## config.mk

```make
export PLATFORM = ihp-sg13g2
export DESIGN_NAME = soc_ext_int_ctrl_flat
export DESIGN_NICKNAME = d
export VERILOG_FILES = /design/src/rtl/soc_ext_int_ctrl_if.sv /design/src/rtl/soc_ext_int_ctrl.sv /design/src/flat_wrapper.sv
export SDC_FILE = /design/constraint.sdc
export NUM_CORES = 1
export LEC_CHECK = 0
export CAP_MARGIN = 40
export CELL_PAD_IN_SITES_DETAIL_PLACEMENT = 1
export CELL_PAD_IN_SITES_GLOBAL_PLACEMENT = 2
export CORE_MARGIN = 20
export CORE_UTILIZATION = 44
export CTS_CLUSTER_SIZE = 7
export DETAILED_ROUTE_END_ITERATION = 12
export DONT_BUFFER_PORTS = 1
export GPL_ROUTABILITY_DRIVEN = 0
export PLACE_DENSITY = 0.95
export SYNTH_ARGS = -nofsm -noshare
export SYNTH_HDL_FRONTEND = slang
export SYNTH_SLANG_ARGS = --single-unit
export TNS_END_PERCENT = 50
```

## constraint.sdc

```tcl
create_clock -name g_clk -period 1.3 [get_ports g_clk]
set_input_delay 0 -clock g_clk [delete_from_list [all_inputs] [get_ports g_clk]]
set_output_delay 0 -clock g_clk [all_outputs]
set_load 0.05 [all_outputs]
```

## src/rtl/soc_ext_int_ctrl_if.sv

```systemverilog
// soc_ext_int_ctrl_if
// Word-addressed register bus between a CPU-side master and the external
// interrupt controller.
//   bus_req   : register access request (master -> slave)
//   bus_wen   : 1 = write, 0 = read (master -> slave)
//   bus_addr  : byte address of the register (master -> slave)
//   bus_wdata : write data (master -> slave)
//   bus_gnt   : request accepted, combinational (slave -> master)
//   bus_recv  : one-cycle response strobe (slave -> master)
//   bus_rdata : read data, valid with bus_recv (slave -> master)
//   bus_error : error response, valid with bus_recv (slave -> master)
interface soc_ext_int_ctrl_if;
   logic        bus_req;
   logic        bus_wen;
   logic [3:0]  bus_addr;
   logic [31:0] bus_wdata;
   logic        bus_gnt;
   logic        bus_recv;
   logic [31:0] bus_rdata;
   logic        bus_error;

   modport master (
      output bus_req, bus_wen, bus_addr, bus_wdata,
      input  bus_gnt, bus_recv, bus_rdata, bus_error
   );

   modport slave (
      input  bus_req, bus_wen, bus_addr, bus_wdata,
      output bus_gnt, bus_recv, bus_rdata, bus_error
   );
endinterface

```

## src/rtl/soc_ext_int_ctrl.sv

```systemverilog
// soc_ext_int_ctrl
// External interrupt controller: NUM_IRQ asynchronous inputs are
// synchronised, qualified per channel by polarity and trigger mode
// (edge / level), latched into PENDING, masked by ENABLE and arbitrated
// (channel 0 highest priority) into one CPU interrupt plus a cause code.
// Register map (word addressed, bits >= NUM_IRQ read 0):
//   0x0 ENABLE (rw), 0x4 MODE (rw, 1 = edge), 0x8 PENDING (r / w1c),
//   0xC POLARITY (rw, 1 = active low)
// Ports:
//   g_clk, g_resetn   : clock, synchronous active-low reset
//   irq_in            : asynchronous interrupt sources
//   bus               : register bus (slave side)
//   cpu_int_external  : registered interrupt request to the CPU
//   cpu_int_ext_cause : registered index of the winning channel
module soc_ext_int_ctrl #(
   parameter int unsigned NUM_IRQ     = 8,
   parameter int unsigned SYNC_STAGES = 2,
   parameter int unsigned CAUSE_W     = 4
) (
   input  logic                  g_clk,
   input  logic                  g_resetn,
   input  logic [NUM_IRQ-1:0]    irq_in,
   soc_ext_int_ctrl_if.slave     bus,
   output logic                  cpu_int_external,
   output logic [CAUSE_W-1:0]    cpu_int_ext_cause
);

   typedef enum logic [1:0] {
      REG_ENABLE   = 2'd0,
      REG_MODE     = 2'd1,
      REG_PENDING  = 2'd2,
      REG_POLARITY = 2'd3
   } reg_sel_e;

   logic [NUM_IRQ-1:0] sync_q [SYNC_STAGES];
   logic [NUM_IRQ-1:0] active;
   logic [NUM_IRQ-1:0] hist_q;
   logic [NUM_IRQ-1:0] rise_q;
   logic [NUM_IRQ-1:0] enable_q;
   logic [NUM_IRQ-1:0] mode_q;
   logic [NUM_IRQ-1:0] pending_q;
   logic [NUM_IRQ-1:0] polarity_q;
   logic [NUM_IRQ-1:0] pending_d;
   logic [NUM_IRQ-1:0] clear_mask;
   logic [NUM_IRQ-1:0] masked;
   logic [CAUSE_W-1:0] cause_d;
   logic               cause_found;

   logic               accept;
   logic               aligned;
   logic               wr_ok;
   reg_sel_e           sel;
   logic [31:0]        rd_val;
   logic               recv_q;
   logic               error_q;
   logic [31:0]        rdata_q;
   logic               unused_wdata;

   assign sel     = reg_sel_e'(bus.bus_addr[3:2]);
   assign accept  = bus.bus_req & g_resetn;
   assign aligned = (bus.bus_addr[1:0] == 2'b00);
   assign wr_ok   = accept & bus.bus_wen & aligned;

   assign active  = sync_q[SYNC_STAGES-1] ^ polarity_q;
   assign masked  = pending_q & enable_q;

   assign clear_mask = (wr_ok && sel == REG_PENDING) ? bus.bus_wdata[NUM_IRQ-1:0] : '0;

   // Edge channels: the rise is registered once before it reaches PENDING,
   // so an edge lands SYNC_STAGES+1 edges after first sampling. A rise
   // arriving together with a w1c clear wins. Level channels follow the
   // qualified input directly.
   assign pending_d = (mode_q & ((pending_q & ~clear_mask) | rise_q))
                    | (~mode_q & active);

   assign unused_wdata = ^bus.bus_wdata[31:NUM_IRQ];

   // Read mux; unimplemented upper bits stay 0.
   always_comb begin
      rd_val = '0;
      case (sel)
         REG_ENABLE:   rd_val[NUM_IRQ-1:0] = enable_q;
         REG_MODE:     rd_val[NUM_IRQ-1:0] = mode_q;
         REG_PENDING:  rd_val[NUM_IRQ-1:0] = pending_q;
         REG_POLARITY: rd_val[NUM_IRQ-1:0] = polarity_q;
         default:      rd_val = '0;
      endcase
   end

   // Fixed priority: lowest-numbered masked channel wins.
   always_comb begin
      cause_d     = '0;
      cause_found = 1'b0;
      for (int unsigned i = 0; i < NUM_IRQ; i++) begin
         if (masked[i] && !cause_found) begin
            cause_d     = CAUSE_W'(i);
            cause_found = 1'b1;
         end
      end
   end

   always_ff @(posedge g_clk) begin
      if (!g_resetn) begin
         for (int unsigned k = 0; k < SYNC_STAGES; k++) begin
            sync_q[k] <= '0;
         end
      end else begin
         sync_q[0] <= irq_in;
         for (int unsigned k = 1; k < SYNC_STAGES; k++) begin
            sync_q[k] <= sync_q[k-1];
         end
      end
   end

   always_ff @(posedge g_clk) begin
      if (!g_resetn) begin
         hist_q            <= '0;
         rise_q            <= '0;
         enable_q          <= '0;
         mode_q            <= '0;
         pending_q         <= '0;
         polarity_q        <= '0;
         cpu_int_external  <= 1'b0;
         cpu_int_ext_cause <= '0;
         recv_q            <= 1'b0;
         error_q           <= 1'b0;
         rdata_q           <= '0;
      end else begin
         hist_q    <= active;
         rise_q    <= active & ~hist_q;
         pending_q <= pending_d;

         if (wr_ok) begin
            case (sel)
               REG_ENABLE:   enable_q   <= bus.bus_wdata[NUM_IRQ-1:0];
               REG_MODE:     mode_q     <= bus.bus_wdata[NUM_IRQ-1:0];
               REG_POLARITY: polarity_q <= bus.bus_wdata[NUM_IRQ-1:0];
               default:      ;
            endcase
         end

         cpu_int_external  <= |masked;
         cpu_int_ext_cause <= cause_d;

         recv_q  <= accept;
         error_q <= accept & ~aligned;
         rdata_q <= (accept && !bus.bus_wen && aligned) ? rd_val : '0;
      end
   end

   assign bus.bus_gnt   = g_resetn;
   assign bus.bus_recv  = recv_q;
   assign bus.bus_rdata = rdata_q;
   assign bus.bus_error = error_q;

endmodule

```

## src/flat_wrapper.sv

```systemverilog
// flat-port wrapper written by rule: the top's interface ports become plain ports
module soc_ext_int_ctrl_flat 
#(
   parameter int unsigned NUM_IRQ     = 8,
   parameter int unsigned SYNC_STAGES = 2,
   parameter int unsigned CAUSE_W     = 4
)
  (g_clk, g_resetn, irq_in, cpu_int_external, cpu_int_ext_cause, bus_bus_req, bus_bus_wen, bus_bus_addr, bus_bus_wdata, bus_bus_gnt, bus_bus_recv, bus_bus_rdata, bus_bus_error);
  soc_ext_int_ctrl_if bus_i ();
  input  logic g_clk;
  input  logic g_resetn;
  input  logic [NUM_IRQ-1:0] irq_in;
  output logic cpu_int_external;
  output logic [CAUSE_W-1:0] cpu_int_ext_cause;
  input wire logic [$bits(bus_i.bus_req)-1:0] bus_bus_req;
  input wire logic [$bits(bus_i.bus_wen)-1:0] bus_bus_wen;
  input wire logic [$bits(bus_i.bus_addr)-1:0] bus_bus_addr;
  input wire logic [$bits(bus_i.bus_wdata)-1:0] bus_bus_wdata;
  output wire logic [$bits(bus_i.bus_gnt)-1:0] bus_bus_gnt;
  output wire logic [$bits(bus_i.bus_recv)-1:0] bus_bus_recv;
  output wire logic [$bits(bus_i.bus_rdata)-1:0] bus_bus_rdata;
  output wire logic [$bits(bus_i.bus_error)-1:0] bus_bus_error;
  assign bus_i.bus_req = bus_bus_req;
  assign bus_i.bus_wen = bus_bus_wen;
  assign bus_i.bus_addr = bus_bus_addr;
  assign bus_i.bus_wdata = bus_bus_wdata;
  assign bus_bus_gnt = bus_i.bus_gnt;
  assign bus_bus_recv = bus_i.bus_recv;
  assign bus_bus_rdata = bus_i.bus_rdata;
  assign bus_bus_error = bus_i.bus_error;
  soc_ext_int_ctrl #(.NUM_IRQ(NUM_IRQ), .SYNC_STAGES(SYNC_STAGES), .CAUSE_W(CAUSE_W)) u_core (.g_clk(g_clk), .g_resetn(g_resetn), .irq_in(irq_in), .bus(bus_i), .cpu_int_external(cpu_int_external), .cpu_int_ext_cause(cpu_int_ext_cause));
endmodule
```

==> impl_metrics.ini, run 1 <==
[run_status]
status = finished with violations
violations = fanout limit

[min_path]
holdPathStages = 0
hold_class = in2out

[detailed_routing]
wl_metal2_mm = 7.158
vias = 2493
drtIter0Drc = 98
ant_nets = 0
wirelength_mm = 12.26
drc_errors = 0
post_drt_wl_per_cell_um = 24.72
wl_metal3_mm = 4.968
wl_metal4_um = 136
vias_per_cell = 5.026
dr.pass1.iters = 4

[global_route]
metal2_usage_pct = 16.94
top_usage_layer = Metal2
grt_max_degree = 44
track_usage_pct = 6.487
grt_antenna_before_repair = 0
grt_pass1_vias = 2765
use_metal3_pct = 9.850
grt_pass1_wl_mm = 18.78
metal4_usage_pct = 0
grt_overflow = 0

[synthesis]
yosys_register_bits = 78
ys_types = 26
synth_top_area_share_pct = 60.36
synth_area_leaders = dfrbpq_1, nand2_1, and2_1, o21ai_1, mux4_1
synth.cell_area_sq_um = 6330
yosys_warnings = 1
synth_largest_area_cell = dfrbpq_1
synth_cells = 332
yosysSeqAreaShare_pct = 60.36
synth_area_per_cell_sq_um = 19.07

[power]
ir_worst_vdd_uv = 6023
p_comb_share_pct = 5.4
power_density_nw_per_um2 = 616.5
total_power_uw = 5148
power.switching_uw = 793.4
sequentialPowerShare_pct = 64.6
power.internal_uw = 4355
clockPowerShare_pct = 29.9
switching_share_pct = 15.41
leakagePower_uw = 0.3572

[clock_tree]
clock-root-buffer = buf_4
cts_tree = built
cts_max_path_buffers = 2
cts_buffers = 17
cts.sinks = 78
cts.htree.levels = 4
path_clk_slew_ns = 0.03
clock_latency_ns = 0.33

[layout]
final_cell_area_sq_um = 8352
antenna_cells = 0
layout_common_cells = tiehi, dfrbpq_1, dlygate4sd3_1
syn2layout_area_growth_pct = 31.93
drive_gt1_share_pct = 5.645
final_nets = 544
final_common_cell = tiehi

[place]
hpwl_mm = 7.446
placed_area_sq_um = 6742
dp_slack_ns = 0.1947
port_buffers = 0

[timing]
skew_ns = 0.004403
period_share_pct = 98.32
tightest_slew_ns = 0.4247
period_needed_ns = 1.278
slew_headroom_pct = 83.06
whs_ns = 0.0009775
hold_viol = 0
setup_viol = 0
finalMaxSlewViolations = 0
setup_ws_ns = 0.02178
drv_fanout = 1
fin_tns_setup_ns = 0
max_freq_mhz = 782.3
rsz0062_at_grt = true

[die]
initial_utilization_pct = 45.20
dieArea_sq_um = 25580
die_h_um = 159.9
die_x_um = 159.9
io_pins = 88
rows = 31
taps = 0
core_area_sq_um = 14010

[setup_path]
arrival_ns = 1.49
worstSetupStartpointType = input port
path_max_fanout = 6
cp_data_required_time_ns = 1.52
ff2ff_path_depth = 4
path_class = in2reg
end_kind = flop

[flow_run]
max_cap_viol_count = 0
[through the flow]
stage | util [%] | cells
2_1_floorplan | - | 433
3_3_place_gp | 48.14 | 399
3_5_place_dp | 48.14 | 399
4_1_cts | 59.18 | 488
5_1_grt | 59.63 | 496
6_report | 59.63 | 496
[state kept, by name, summed over array words and instances (netlist names)]
register	cells
u_core.sync_q	16
u_core.bus.bus_rdata	8
u_core.enable_q	8
u_core.hist_q	8
u_core.mode_q	8
u_core.pending_q	8
u_core.polarity_q	8
u_core.rise_q	8
u_core.cpu_int_ext_cause	3
u_core.bus.bus_error	1
u_core.bus.bus_recv	1
u_core.cpu_int_external	1
[worst paths after layout]
check                  endpoint  slack, ns          startpoint
max          u_core.enable_q[2]       0.02     bus_bus_addr[0]
min                 bus_bus_gnt      0.001            g_resetn
max reg2reg  u_core.enable_q[4]       0.05  u_core.enable_q[4]
min reg2reg    u_core.rise_q[0]       0.23    u_core.hist_q[0]
[layout make-up]
type / count / area [sq um]
clock buffers: 17 / 391.9
repair buffers: 84 / 1248
clock inverters: 2 / 10.89
multi-input cells: 209 / 2112
tie cells: 103 / 747.5
inverters: 3 / 16.33
fillers: 882 / 5654
flip-flops and latches: 78 / 3825
[power groups by stage]
stage | Sequential (uW) | Combinational [uW] | Clock, uW
CTS | 3330 | 264 | 1570
detailed placement | 3360 | 170 | 0
global placement | 3360 | 167 | 0
global route | 3330 | 302 | 1660
floorplan | 3350 | 209 | 0
finish | 3330 | 278 | 1540
[what timing repair did]
item                                    in CTS  in global routing
hold endpoints to repair                    78                  0
resized for setup                            0                  2
endpoints found under the setup margin       0                  5
setup buffers                                0                  5
hold buffers                                70                  0
[logic make-up (layout without fill, tap and decap cells)]
| kind of cell | Yosys count | in the layout | share of synthesized area [%] |
|---|---|---|---|
| and+or+nand+nor | 154 | 154 | 21.01 |
| DFF | 78 | 78 | 60.36 |
| other | 2 | 103 | 0.2293 |
| muxes | 8 | 8 | 4.815 |
| buffers and inverters | 43 | 106 | 6.048 |
| xor gates and xnor gates | 8 | 8 | 1.834 |
| AOI/OAI and AO/OA | 39 | 39 | 5.701 |
[worst max-delay path: stages]
cell and delay [ns]:
or2_1 0.19, nor4_2 0.22, buf_1 0.19, nand3_1 0.10, dlygate4sd3_1 0.39, o21ai_1 0.04, dlygate4sd3_1 0.37
[synth_stat cells]
master    count
nand4_1       1
buf_2         2
nor2b_1       9
buf_4         1
and2_1       36
or2_1         1
a21oi_1       1
nor2_1        8
nand3_1       2
or4_1         1
nor4_2        3
nor3_1       17
o21ai_1      34
inv_1         3
a22oi_1       4
nand2_1      61
xor2_1        8
nor3_2        1
tiehi         1
mux4_1        8
nand2_2       3
buf_8         4
tielo         1
nand2b_1     11
dfrbpq_1     78
buf_1        33
[routing by layer]
layer / share of wire (%) / vias to the layer above
Metal5: 0 / -
Metal4: 1.1 / 0
Metal2: 58 / 1099
Metal1: - / 1365
Metal3: 41 / 29
Power figures use the tool's default switching activity.
==> inputs of run 2 (changes only) <==
Settings changed: PLACE_DENSITY 0.95 to 0.9.
==> run 2 against run 1 <==
  * The flow still finishes with violations (fanout limit)
  * Flip-flop and latch count stayed put
  * Die area is the same
  * Non-clock buffer count shrank 10
  * Clock power about the same
==> impl_metrics.ini, run 2 (synthesis gave the netlist of run 1 again) <==
[run_status]
status = finished with violations
violations = fanout limit

[setup_path]
path_class = reg2reg
ff2ff_path_depth = 4
path_max_fanout = 5
worstSetupStartpointType = flop
cp_common_cell = dlygate4sd3_1
crit_family = buffers and inverters
max_stage_delay_ns = 0.40
end_kind = flop
arrival_ns = 1.48
crit_chain = nand2_1, dlygate4sd3_1, o21ai_1, dlygate4sd3_1
crit_buf_inv = 2
cpMaxStageDelayCell = dlygate4sd3_1
cp_num_cells = 4
cp_data_required_time_ns = 1.51

[global_route]
grt_overflow = 0
grt_antenna_before_repair = 0
grt_pass1_wl_mm = 18.80
grt_max_degree = 40
track_usage_pct = 6.552
grt_pass1_vias = 2705

[layout]
multi_input_area_sq_um = 2112
drive_gt1_share_pct = 5.350
syn2layout_area_growth_pct = 29.58
antenna_cells = 0
final_cell_area_sq_um = 8203
final_common_cell = tiehi
seqCellArea_sq_um = 3823
final_nets = 534
largest_reg_flops = 16
top_register = u_core.sync_q
layout_common_cells = tiehi, dfrbpq_1, dlygate4sd3_1
n_fill_cell = 898

[detailed_routing]
dr.pass1.iters = 4
drtIter0Drc = 86
vias = 2486
wl_metal2_mm = 6.907
post_drt_wl_per_cell_um = 24.92
wirelength_mm = 12.11
wl_metal4_um = 116
ant_nets = 0
vias_per_cell = 5.115
drc_errors = 0
wl_metal3_mm = 5.088

[place]
placed_area_sq_um = 6741
dp_slack_ns = 0.3035
hpwl_mm = 7.711
port_buffers = 0

[die]
taps = 0
rows = 31
die_h_um = 159.9
die_x_um = 159.9
core_area_sq_um = 14010
dieArea_sq_um = 25580
initial_utilization_pct = 45.20
io_pins = 88

[power]
power.internal_uw = 4349
p_comb_share_pct = 5.3
ir_worst_vdd_uv = 8277
leakagePower_uw = 0.3646
sequentialPowerShare_pct = 64.6
power_density_nw_per_um2 = 627.9
power.switching_uw = 801.2
clockPowerShare_pct = 30.1
switching_share_pct = 15.56

[timing]
max_freq_mhz = 786.9
skew_ns = 0.002949
rsz0062_at_grt = false
tightest_slew_ns = 0.4425
slew_headroom_pct = 82.35
finalMaxSlewViolations = 0
fin_tns_setup_ns = 0
period_share_pct = 97.75
period_needed_ns = 1.271
setup_viol = 0
hold_viol = 0
drv_fanout = 1
setup_ws_ns = 0.02919

[clock_tree]
cts_buffers = 17
cts.sinks = 78
cts_max_path_buffers = 2
path_clk_slew_ns = 0.03
cts_tree = built
clock-root-buffer = buf_4
cts.htree.levels = 4
clock_latency_ns = 0.33

[min_path]
hold_class = in2out
holdPathStages = 0

[flow_run]
max_cap_viol_count = 0
[run 2: cell count changes in the layout (fill, tap and decap cells not counted)]
| cell | previous run | this run |
|---|---|---|
| buf_1 | 12 | 11 |
| buf_2 | 2 | 1 |
| dfrbpq_1 | 76 | 77 |
| dfrbpq_2 | 2 | 1 |
| dlygate4sd3_1 | 70 | 62 |
[run 2: repair_timing]
| item | 4_1_cts | 5_1_grt |
|---|---|---|
| hold endpoints to repair | 78 | 0 |
| endpoints found under the setup margin | 0 | 2 |
| hold buffers | 62 | 0 |
| resized for setup | 0 | 1 |
| setup buffers | 0 | 2 |
[run 2: worst paths after layout]
check	from	endpoint	slack [ns]
setup / recovery	u_core.mode_q[3]	u_core.mode_q[3]	0.03
hold / removal	g_resetn	bus_bus_gnt	0.0002
setup reg to reg	u_core.mode_q[3]	u_core.mode_q[3]	0.03
hold reg to reg	u_core.hist_q[5]	u_core.rise_q[5]	0.23
[run 2: routing by layer]
metal   track usage [%]  part of all wire (%)
Metal5                0                     0
Metal4                0                  0.96
Metal3            10.03                    42
Metal2            17.01                    57
[run 2: layout make-up]
cell class | instances | share of cell area (%)
inverters | 3 | 0.1991
flip-flops and latches | 78 | 46.60
repair buffers | 74 | 13.43
clock inverters | 2 | 0.1327
multi-input cells | 209 | 25.75
clock buffers | 17 | 4.778
tie cells | 103 | 9.113
[run 2: power groups by stage]
stage | combinational (uW) | clock, uW | sequential [uW]
floorplan | 209 | 0 | 3350
global placement | 167 | 0 | 3360
detailed placement | 170 | 0 | 3360
CTS | 261 | 1590 | 3330
global route | 297 | 1670 | 3330
finish | 274 | 1550 | 3330
[run 2: metrics by stage]
step | hold WS (ns) | utilization (%) | total power (uW) | instances
2_1_floorplan | 0.08867 | - | 3563 | 433
3_3_place_gp | 0.001009 | 48.13 | 3526 | 399
3_5_place_dp | 0.0009942 | 48.13 | 3531 | 399
4_1_cts | 0.0007431 | 58.23 | 5175 | 480
5_1_grt | 0.002594 | 58.57 | 5293 | 486
6_report | 0.0001554 | 58.57 | 5150 | 486
==> inputs of run 3 (changes only) <==
Settings changed: CORE_UTILIZATION 44 to 30, PLACE_DENSITY 0.9 to 0.68, TNS_END_PERCENT 50 to 1.
Clock period 1.3 ns to 1.1 ns, I/O delays scaled along.
==> run 3 against run 2 <==
  * The flow still finishes with violations (fanout limit)
  * Critical path depth is the same
  * Core utilization shrank 16 points
  * Sequential share of layout area shrank 2.1 points
  * Count of clock-buffer cells in the layout is the same
  * Largest power group unchanged
  * Via count shrank 2.9%
==> impl_metrics.ini, run 3 (synthesis gave the netlist of run 1 again) <==
[run_status]
violations = fanout limit
status = finished with violations

[clock_tree]
clock_latency_ns = 0.30
path_clk_slew_ns = 0.03
cts_max_path_buffers = 2
cts_tree = built
cts_buffers = 17
clock-root-buffer = buf_8
cts.sinks = 78
cts.htree.levels = 4

[timing]
rsz0062_at_grt = false
hold_viol = 0
max_freq_mhz = 936.5
period_needed_ns = 1.068
period_share_pct = 97.07
slew_headroom_pct = 83.38
setup_viol = 0
tightest_slew_ns = 0.4166
drv_fanout = 1
finalMaxSlewViolations = 0
setup_ws_ns = 0.03222
skew_ns = 0.01098
fin_tns_setup_ns = 0

[setup_path]
end_kind = flop
cp_common_cell = dlygate4sd3_1
reg2reg_slack_ns = 0.08
worstSetupStartpoint = bus_bus_addr[3]
worstSetupStartpointType = input port
worstSetupEndpoint = u_core.bus.bus_rdata[4]
cp_data_required_time_ns = 1.29
reg2reg_to = u_core.rise_q[1]
timing.rr.start = u_core.polarity_q[1]
ff2ff_path_depth = 4
path_class = in2reg
cpMaxStageDelayCell = dlygate4sd3_1
path_max_fanout = 8
max_stage_delay_ns = 0.58
arrival_ns = 1.26
crit_chain = dlygate4sd3_1, mux4_1, dlygate4sd3_1, and2_1

[die]
taps = 0
io_pins = 88
dieArea_sq_um = 34320
die_x_um = 185.3
die_h_um = 185.3
initial_utilization_pct = 31.22
core_area_sq_um = 20270
rows = 37

[detailed_routing]
drtIter0Drc = 60
vias = 2415
drc_errors = 0
dr.pass1.iters = 4
vias_per_cell = 4.949
ant_nets = 0
wirelength_mm = 12.34
post_drt_wl_per_cell_um = 25.29

[layout]
top_register = u_core.sync_q
seqCellArea_sq_um = 3821
syn2layout_area_growth_pct = 35.65
largest_reg_flops = 16
layout_common_cells = dfrbpq_1, tiehi, dlygate4sd3_1
n_fill_cell = 1354
antenna_cells = 0
drive_gt1_share_pct = 5.123
final_nets = 536
multi_input_area_sq_um = 2112

[global_route]
grt_overflow = 0
grt_pass1_wl_mm = 19.46
track_usage_pct = 5.218
grt_antenna_before_repair = 0
grt_max_degree = 38
grt_pass1_vias = 2766

[place]
hpwl_mm = 8.190
port_buffers = 0
dp_slack_ns = 0.1494

[power]
power_density_nw_per_um2 = 857.5
ir_worst_vdd_uv = 7767
leakagePower_uw = 0.7486

[flow_run]
max_cap_viol_count = 0

[min_path]
hold_class = in2out
run 3: cell types whose count changed in the layout (fill, tap and decap cells not counted), sizes merged:
cell,previous run,this run
buf,29,31
run 3: layout make-up:
type | instances | area share [%]
clock buffer | 17 | 8.726
clock inverter | 2 | 0.1268
inverter | 3 | 0.1902
multi-input combinational | 209 | 24.59
sequential | 78 | 44.50
tie | 103 | 8.705
timing repair buffer | 76 | 13.16
run 3: worst max-delay path: cells and delay by family:
family | cells | cell delay [ns]
simple gates | 1 | 0.08
buf+inv | 2 | 0.97
mux | 1 | 0.21
run 3: per-stage QoR:
step | hold slack, ns | instance area (sq um) | util [%] | total power (uW) | std cells
6_report | 0.0001019 | 8588 | 42.36 | 7364 | 488
5_1_grt | 0.004855 | 8588 | 42.36 | 7587 | 488
4_1_cts | 0.0005064 | 8551 | 42.18 | 7422 | 483
3_5_place_dp | 0.0006610 | 6779 | 33.43 | 4174 | 402
3_3_place_gp | 0.0006566 | 6779 | 33.43 | 4171 | 402
2_1_floorplan | 0.08867 | 7063 | - | 4210 | 433
run 3: how the worst min path moves through the flow:
stage / from / end / slack, ns / cells past startpoint
finish: g_resetn / bus_bus_gnt / 0.0001 / 0
global route: g_resetn / bus_bus_gnt / 0.005 / 0
CTS: g_resetn / bus_bus_gnt / 0.0005 / 0
detailed placement: g_resetn / bus_bus_gnt / 0.0007 / 0
global placement: g_resetn / bus_bus_gnt / 0.0007 / 0
floorplan: bus_bus_wdata[6] / u_core.enable_q[6] / 0.09 / 2
run 3: metal layers:
metal	GRT usage [%]	vias up	routed length (um)	part of all wire, %
Metal4	0	0	31	0.25
Metal1	-	1349	-	-
Metal5	0	-	0	0
Metal2	13.20	1057	6791	55
Metal3	8.236	9	5517	45
run 3: power by group:
part | internal, uW | switching (uW) | total [uW]
logic | 137 | 189 | 326
registers | 3910 | 26.7 | 3940
clock network | 2180 | 921 | 3100
total | 6230 | 1140 | 7360
run 3: what timing repair did:
item,in CTS,in global routing
setup buffers,0,1
resized for setup,0,0
hold endpoints to repair,78,0
hold buffers,62,0
setup endpoints to repair,0,2
